[config.mk]
export PLATFORM = asap7
export DESIGN_NAME = regfile_arb
export DESIGN_NICKNAME = d
export VERILOG_FILES = /design/src/rtl/regfile_arb.sv
export SDC_FILE = /design/constraint.sdc
export NUM_CORES = 1
export LEC_CHECK = 0
export ABC_AREA = 1
export BUFFER_PORTS_ARGS = -buffer_cell BUFx2_ASAP7_75t_R
export CAP_MARGIN = 25
export CELL_PAD_IN_SITES_DETAIL_PLACEMENT = 1
export CELL_PAD_IN_SITES_GLOBAL_PLACEMENT = 2
export CORE_MARGIN = 1
export CORE_UTILIZATION = 19
export CORNER = TC
export DETAILED_ROUTE_END_ITERATION = 10
export PLACE_DENSITY = 0.77
export SLEW_MARGIN = 10
export SYNTH_ARGS = -nofsm -noshare
export SYNTH_HDL_FRONTEND = slang
export SYNTH_SLANG_ARGS = --single-unit
[constraint.sdc]
# times in ps, capacitances in fF
create_clock -name clk -period 353 [get_ports clk]
set_clock_uncertainty 15 [all_clocks]
set_input_delay 52.95 -clock clk [delete_from_list [all_inputs] [get_ports clk]]
set_output_delay 52.95 -clock clk [all_outputs]
set_load 0.5 [all_outputs]
[src/rtl/regfile_arb.sv]
//------------------------------------------------------------------------------
// regfile_arb : two-client arbiter sharing the 4x8 regfile read/write ports.
// Macro REGFILE_ARB_RR_EN selects round-robin; default is fixed priority.
// Revision: 1.0
//------------------------------------------------------------------------------
`default_nettype none

module regfile_arb #(
  parameter int unsigned STARVE_LIMIT = 4
) (
  input  logic       clk,
  input  logic       sync_rst,
  input  logic       req_valid_0,
  input  logic       req_valid_1,
  output logic       req_ready_0,
  output logic       req_ready_1,
  input  logic       req_write_0,
  input  logic       req_write_1,
  input  logic [1:0] req_addr_a_0,
  input  logic [1:0] req_addr_a_1,
  input  logic [1:0] req_addr_b_0,
  input  logic [1:0] req_addr_b_1,
  input  logic [7:0] req_data_0,
  input  logic [7:0] req_data_1,
  output logic       rsp_valid_0,
  output logic       rsp_valid_1,
  output logic [7:0] rsp_data_a,
  output logic [7:0] rsp_data_b,
  output logic       rf_read_en_A,
  output logic       rf_read_en_B,
  output logic       rf_write_en,
  output logic [1:0] rf_addr_read_A,
  output logic [1:0] rf_addr_read_B,
  output logic [1:0] rf_addr_write,
  output logic [7:0] rf_data_in,
  input  logic [7:0] rf_data_out_A,
  input  logic [7:0] rf_data_out_B
);

  logic       grant_0;
  logic       grant_1;
  logic       win;
  logic       sel_write;
  logic [1:0] sel_addr_a;
  logic [1:0] sel_addr_b;
  logic [7:0] sel_data;
  logic       rsp_pending_q, rsp_pending_d;
  logic       rsp_owner_q, rsp_owner_d;

`ifdef REGFILE_ARB_RR_EN
  logic last_grant_q, last_grant_d;

  always_comb begin
    grant_0 = 1'b0;
    grant_1 = 1'b0;
    if (!sync_rst) begin
      if (req_valid_0 && req_valid_1) begin
        grant_0 = last_grant_q;
        grant_1 = !last_grant_q;
      end else begin
        grant_0 = req_valid_0;
        grant_1 = req_valid_1;
      end
    end
  end

  always_comb begin
    last_grant_d = last_grant_q;
    if (grant_1)      last_grant_d = 1'b1;
    else if (grant_0) last_grant_d = 1'b0;
  end

  // Reset value 1 means "client 1 won last", so client 0 wins the first tie.
  always_ff @(posedge clk) begin
    if (sync_rst) last_grant_q <= 1'b1;
    else          last_grant_q <= last_grant_d;
  end
`else
  localparam logic [3:0] STARVE_LIMIT_W = 4'(STARVE_LIMIT);

  logic [3:0] starve_cnt_q, starve_cnt_d;

  always_comb begin
    grant_0 = 1'b0;
    grant_1 = 1'b0;
    if (!sync_rst) begin
      grant_1 = req_valid_1 && (!req_valid_0 || (starve_cnt_q == STARVE_LIMIT_W));
      grant_0 = req_valid_0 && !grant_1;
    end
  end

  // Counter cannot pass the limit: reaching it forces a grant, which clears it.
  always_comb begin
    starve_cnt_d = 4'd0;
    if (req_valid_1 && !grant_1) starve_cnt_d = starve_cnt_q + 4'd1;
  end

  always_ff @(posedge clk) begin
    if (sync_rst) starve_cnt_q <= 4'd0;
    else          starve_cnt_q <= starve_cnt_d;
  end
`endif

  assign req_ready_0 = grant_0;
  assign req_ready_1 = grant_1;

  always_comb begin
    win        = grant_0 || grant_1;
    sel_write  = grant_1 ? req_write_1  : req_write_0;
    sel_addr_a = grant_1 ? req_addr_a_1 : req_addr_a_0;
    sel_addr_b = grant_1 ? req_addr_b_1 : req_addr_b_0;
    sel_data   = grant_1 ? req_data_1   : req_data_0;
  end

  always_comb begin
    rf_read_en_A   = 1'b0;
    rf_read_en_B   = 1'b0;
    rf_write_en    = 1'b0;
    rf_addr_read_A = 2'd0;
    rf_addr_read_B = 2'd0;
    rf_addr_write  = 2'd0;
    rf_data_in     = 8'd0;
    if (win && !sel_write) begin
      rf_read_en_A   = 1'b1;
      rf_read_en_B   = 1'b1;
      rf_addr_read_A = sel_addr_a;
      rf_addr_read_B = sel_addr_b;
    end else if (win && sel_write) begin
      rf_write_en   = 1'b1;
      rf_addr_write = sel_addr_a;
      rf_data_in    = sel_data;
    end
  end

  always_comb begin
    rsp_pending_d = win && !sel_write;
    rsp_owner_d   = rsp_owner_q;
    if (win && !sel_write) rsp_owner_d = grant_1;
  end

  always_ff @(posedge clk) begin
    if (sync_rst) begin
      rsp_pending_q <= 1'b0;
      rsp_owner_q   <= 1'b0;
    end else begin
      rsp_pending_q <= rsp_pending_d;
      rsp_owner_q   <= rsp_owner_d;
    end
  end

  // Masking with reset drops a response whose read was accepted just before reset.
  assign rsp_valid_0 = rsp_pending_q && !rsp_owner_q && !sync_rst;
  assign rsp_valid_1 = rsp_pending_q &&  rsp_owner_q && !sync_rst;
  assign rsp_data_a  = rf_data_out_A;
  assign rsp_data_b  = rf_data_out_B;

endmodule

`default_nettype wire

==> metrics.md, run 1 <==
| Metric | Value |
|---|---|
| Post-Syn Nets | roughly 150 |
| DP Worst Slack | around 49 ps |
| First-pass GRT wire length | 456 µm |
| Largest net degree at the start of global routing | 14 |
| Most frequent CP cell | AND2x4 |
| Vias in the first global route | 899 |
| Max stage delay on crit path | roughly 66 ps |
| Worst min-delay path class | input port to flip-flop |
| Post-route ant nets | 0 |
| Slew at the pin with the worst max-slew slack | ~48 ps |
| Setup Buffers After CTS | 0 |
| Commonest non-fill, non-tap cell in the layout | BUFx2 |
| Peak supply drop | between 600 and 700 µV |
| Clock Latency Late Sink | 36 ps |
| I/O Buffers | 50 |
| Share of layout cells above drive strength 1 | 58.04% |
| H-tree Lvls | 1 |
| Die ar. | approximately 96 µm² |
| CP required | 285 ps |
| Min cycle time layout | approximately 340 ps |
| Clock-pin slew on the worst setup and hold paths | between 10 and 15 ps |
| Highest clock rate | 2920 MHz |
| RSZ-0062 raised after global routing | no |
| Syn Inst Count | 108 |
| Max-cap viol count | 0 |
| Setup_tns | 0 ps |
| Via count | 1003 |
| Critical-path top delay cell | DFFHQNx1 |
| Register bit total from synthesis | 6 |
| Final Cycle Share | 97.03% |
| Die width | 9.815 µm |
| Fin nets | 191 |
| Cell Area, Synth | 11.61 µm² |
| Run status | completed |
| Yosys cell types | 23 |
| Final Slew Violations | 0 |
| Final WS setup | 10.49 ps |
| Total wire length | 302 µm |
| Setup slack, reg-to-reg | 127 ps |
| CTS buffer count | 3 |
| Register area share after synthesis | 15.08% |
| WL/cell | roughly 1.5 µm |
| # setup viols final | 0 |
| Syn_area_per_cell | roughly 0.11 µm² |
| Dpl hpwl | ~260 µm |
| Hold WS | 21.44 ps |
| Relative slew margins | 85.03% |
| Fill count | 355 |
| # DRC | 0 |
| CTS Hold Bufs | 0 |
| Gpl congestion | approximately 0.51 |
| WS Path Type | flip-flop to primary output |
| DR WL M3 | about 100 µm |
| Inserted Diodes | 0 |
| Row count | 28 |
| Core area | 58.79 µm² |
| Pwr dens | 4182 nW/µm² |
| Worst EP arrival | between 200 and 300 ps |
| CP endpoint kind | primary output |
| Iter 0 DRT Violations | 14 |
| Starting Density | around 20% |
| Most frequent cells in the layout | BUFx2, AND3x1, AO21x1, AND2x4, INVx1 |
| Crit path cell chain | AND2x4, AOI21x1, OAI21x1, AO21x2, INVx6, AND2x4, BUFx2 |
| Synthesis Warnings | 1 |
| Worst-path maximum fanout | 9 |
| Wl on M2 | 142 µm |
| Total GRT Usage | 3.747% |
| Grt total ovfl | 0 |
| Drt pass-1 iters | 2 |
| CTS root buffer | BUFx2 |
| Via density | 5.040 |
| Syn-to-layout area delta | 34.54% |
| M4 wire length | 37 µm |
| Ports | 83 |
| Num Clock Sinks | 6 |
| Final Hold Viols | 0 |
| Post_cts resized | 0 |
| Startpoint types | flip-flop |
| Die height | 9.815 µm |
| Leakage | 14.46 nW |
| TritonCTS clock tree | built |
| Clk buf depth | 2 |
[cells in the mapped netlist, drive strengths merged]
master | instances | area share [%]
OAI21 | 5 | 5.0
AND2 | 12 | 15
INV | 13 | 6.7
DFFHQN | 6 | 15
AND3 | 16 | 12
XOR2 | 1 | 1.4
OR3 | 3 | 2.3
NOR2 | 10 | 10
AO21 | 15 | 12
BUF | 20 | 14
NAND2 | 4 | 3.5
NAND3 | 1 | 1.4
AOI21 | 2 | 2.0
[flip-flops by register name, summed over array words and instances (netlist names)]
signal         count
rsp_pending_q      1
starve_cnt_q       4
rsp_owner_q        1
[cells by family (layout without fill, tap and decap cells)]
logic type             count (synthesis)  count (layout)  share of synthesized area (%)
flip-flops                             6               6                          15.08
AO/OA/AOI/OAI                         22              22                          18.59
AND/OR/NAND/NOR                       46              46                          43.97
XOR/XNOR                               1               1                          1.382
buffers and inverters                 33              68                          20.98
[per-layer routing]
layer | vias to the layer above | track usage [%] | share of wire, %
M1 | 403 | - | -
M2 | 485 | 9.691 | 47
M3 | 70 | 5.349 | 34
M4 | 45 | 1.843 | 12
M5 | 0 | 1.703 | 5.6
M6 | 0 | 0 | 0
M7 | - | 0 | 0
[area by class of cell]
type / count / area (µm²) / share of cell area (%)
flip-flops and latches: 6 / 1.750 / 11.20
multi-input cells: 69 / 7.421 / 47.53
well taps: 56 / 1.633 / 10.46
clock buffers: 3 / 0.2187 / 1.401
repair buffers: 52 / 3.820 / 24.46
inverters: 13 / 0.7727 / 4.949
[final timing paths]
kind	start	endpoint	depth (start not counted)
max	starve_cnt_q[0]	rf_data_in[5]	7
min reg2reg	rsp_owner_q	rsp_owner_q	3
max reg2reg	starve_cnt_q[0]	starve_cnt_q[1]	5
min	sync_rst	rsp_owner_q	2
[power by group]
group | leakage [nW] | switching, mW | total, mW | internal, mW
Sequential | 1.33 | 0.000371 | 0.0213 | 0.0209
Clock | 0.205 | 0.00701 | 0.0156 | 0.00860
Combinational | 12.9 | 0.0135 | 0.0284 | 0.0149
[critical path, delay by kind of cell (launching register included)]
kind                   cells  cell delay, ps
AND/OR/NAND/NOR            2              51
flip-flops                 1              66
buffers and inverters      2              33
AO/OA/AOI/OAI              3              86
[stage by stage]
stage	util [%]	total power, mW	instance area (µm²)	instances
final	26.56	0.06530	15.62	199
after global routing	26.56	0.06807	15.62	199
after CTS	26.56	0.06593	15.62	199
after detailed placement	26.19	0.05050	15.40	196
after global placement	26.19	0.05047	15.40	196
after floorplan	-	0.04305	11.61	108
Note: power is estimated with default switching activity, not from simulation.
==> inputs of run 2 (changes only) <==
ABC_AREA = unset   (was 1)
CORE_UTILIZATION = 20   (was 19)
PLACE_DENSITY = 0.8   (was 0.77)
==> run 2 against run 1 <==
Against the previous run:
- combinational power hardly changed
- non-clock buffer count rose by 5
- hold slack gained 3.4 ps
- sequential cell count unchanged
- maximum frequency fell by 1.5%
- final cell count increased by 1.5%
- via count rose by 11%
- synthesized area increased by 0.88%
- critical endpoint is now rf_data_in[2]
- clock power grew 3%
- critical path type unchanged
==> metrics.md, run 2 <==
| Metric | Value |
|---|---|
| Wl on M2 | ~130 µm |
| Most frequent cells in the layout | BUFx2, AND3x1, OA21x2, OA211x2, INVx1 |
| Worst EP arrival | around 280 ps |
| Yosys top cell by area | DFFHQNx1 |
| Commonest non-fill, non-tap cell in the layout | BUFx2 |
| CTS root buffer | BUFx2 |
| M4 wire length | roughly 60 µm |
| Min cycle time layout | 347.9 ps |
| Highest clock rate | roughly 2900 MHz |
| Synth top area share | 14.94% |
| Max stage delay on crit path | 65 ps |
| Iter 0 DRT Violations | 8 |
| Pwr dens | 4095 nW/µm² |
| H-tree Lvls | 1 |
| Inserted Diodes | 0 |
| Largest register by flop count | starve_cnt_q |
| Cell Area, Synth | about 12 µm² |
| Worst min-delay path class | input port to flip-flop |
| Clk buf depth | 2 |
| Synthesis Warnings | 1 |
| Row count | 28 |
| Total wire length | 360 µm |
| Fin nets | between 150 and 200 |
| Yosys cell types | 25 |
| Num Clock Sinks | 6 |
| Dpl hpwl | around 290 µm |
| Via count | ~1100 |
| Leakage | about 15 nW |
| Post-Syn Nets | 156 |
| Register bit total from synthesis | 6 |
| Post-route ant nets | 0 |
| Syn Inst Count | 110 |
| DR WL M3 | 136 µm |
| WL/cell | 1.782 µm |
| Via density | 5.535 |
| First-pass GRT wire length | approximately 550 µm |
| Grt total ovfl | 0 |
| Drt pass-1 iters | 2 |
| Vias in the first global route | 1103 |
| Final core occ | 27.91% |
| Worst-path maximum fanout | 11 |
| Max reg flops | 4 |
| Gpl congestion | 0.4919 |
| TritonCTS clock tree | built |
| Area of the multi-input gates | 7.786 µm² |
| Register area share after synthesis | 14.94% |
| Peak supply drop | 854.9 µV |
| Run status | completed |
| Clock-pin slew on the worst setup and hold paths | 12 ps |
| CP endpoint kind | primary output |
| Relative slew margins | 72.47% |
| CTS Hold Bufs | 0 |
| Fill count | 356 |
| CP required | 285 ps |
| Largest net degree at the start of global routing | 20 |
| I/O Buffers | 50 |
| Setup_tns | 0 ps |
| Most frequent cell after synthesis | BUFx2 |
| CTS buffer count | 3 |
| Async SR Flop Fraction | 0% |
| Final Slew Violations | 0 |
| Clock Latency Late Sink | 37 ps |
| Die width | 9.651 µm |
| Die height | 9.651 µm |
| # setup viols final | 0 |
| Placed inst area | 15.38 µm² |
| Crit path cell chain | AND2x4, AND5x1, OR4x2, OA211x2, BUFx2 |
| # DRC | 0 |
| Syn-to-layout area delta | 37.23% |
| WS Path Type | flip-flop to primary output |
| Syn_area_per_cell | 0.1064 µm² |
| Die ar. | 93.14 µm² |
| Storage cell area | 1.764 µm² |
| Critical-path top delay cell | DFFHQNx2 |
| Core area | about 58 µm² |
| Final Cycle Share | just under 100% |
| Fin area | 16.07 µm² |
| Total GRT Usage | 4.793% |
| RSZ-0062 raised after global routing | no |
| Primary FF master, synth | DFFHQNx1 |
| Top Registers | starve_cnt_q (4), rsp_owner_q (1), rsp_pending_q (1) |
| Share of layout cells above drive strength 1 | 71.92% |
| Startpoint types | flip-flop |
| Ports | 83 |
| Synth area leaders | DFFHQNx1, OA211x2, BUFx2 |
| Final Hold Viols | 0 |
| Max-cap viol count | 0 |
| Starting Density | between 20% and 30% |
| Slew at the pin with the worst max-slew slack | 88.10 ps |
| Post-synth top cells | BUFx2, AND3x1, OA211x2, OA21x2, INVx1 |
==> run 2: through the flow <==
step	hold slack, ps	setup WS [ps]	instances	power (mW)
2_1_floorplan	39.80	63.43	110	0.04251
3_3_place_gp	61.87	25.20	194	0.04998
3_5_place_dp	63.72	23.47	194	0.04997
4_1_cts	23.98	1.542	200	0.06639
5_1_grt	24.38	0.2196	202	0.06825
6_report	24.88	5.123	202	0.06579
==> run 2: area by class of cell <==
type,count,area share [%]
Clock buffer,3,1.361
Tap cell,56,10.16
Sequential cell,6,10.98
Multi-Input combinational cell,72,48.46
Inverter,8,2.178
Timing Repair Buffer,57,26.86
==> run 2: path summary, 6_finish.rpt <==
kind         slack [ps]         endpoint  cells after the start       startpoint
max                   5    rf_data_in[2]                      5  starve_cnt_q[0]
min reg2reg          74  starve_cnt_q[2]                      3  starve_cnt_q[2]
min                  25  starve_cnt_q[1]                      2      req_valid_0
max reg2reg         126  starve_cnt_q[2]                      4  starve_cnt_q[3]
==> run 2: layer usage <==
metal,up-vias,GRT usage [%]
M2,536,9.452
M6,0,0.07342
M1,451,-
M5,2,2.507
M4,52,4.127
M3,77,7.786
M7,-,0
==> run 2: worst max-delay path, delay by kind of cell, from the launching register on <==
family	cells	cell delay [ps]
flip-flops	1	65
buffers and inverters	1	20
AND/OR/NAND/NOR	3	110
AO/OA/AOI/OAI	1	47
==> run 2: power by group <==
part           internal (mW)  switching, mW  total (mW)  leakage [nW]
Combinational         0.0165         0.0118      0.0284          13.2
Clock                0.00862        0.00747      0.0161         0.205
Sequential            0.0209       0.000429      0.0213          1.38
==> run 2: logic make-up after synthesis <==
kind of cell,Yosys count,synth area share [%]
simple gates,37,29.51
compound gates,33,34.12
buf+inv,32,18.68
flops,6,14.94
xor+xnor,2,2.740
==> run 2: repair_timing <==
item                                    4_1_cts  5_1_grt
gates resized for setup                       2        0
setup buffers                                 3        2
endpoints found under the setup margin       14       10
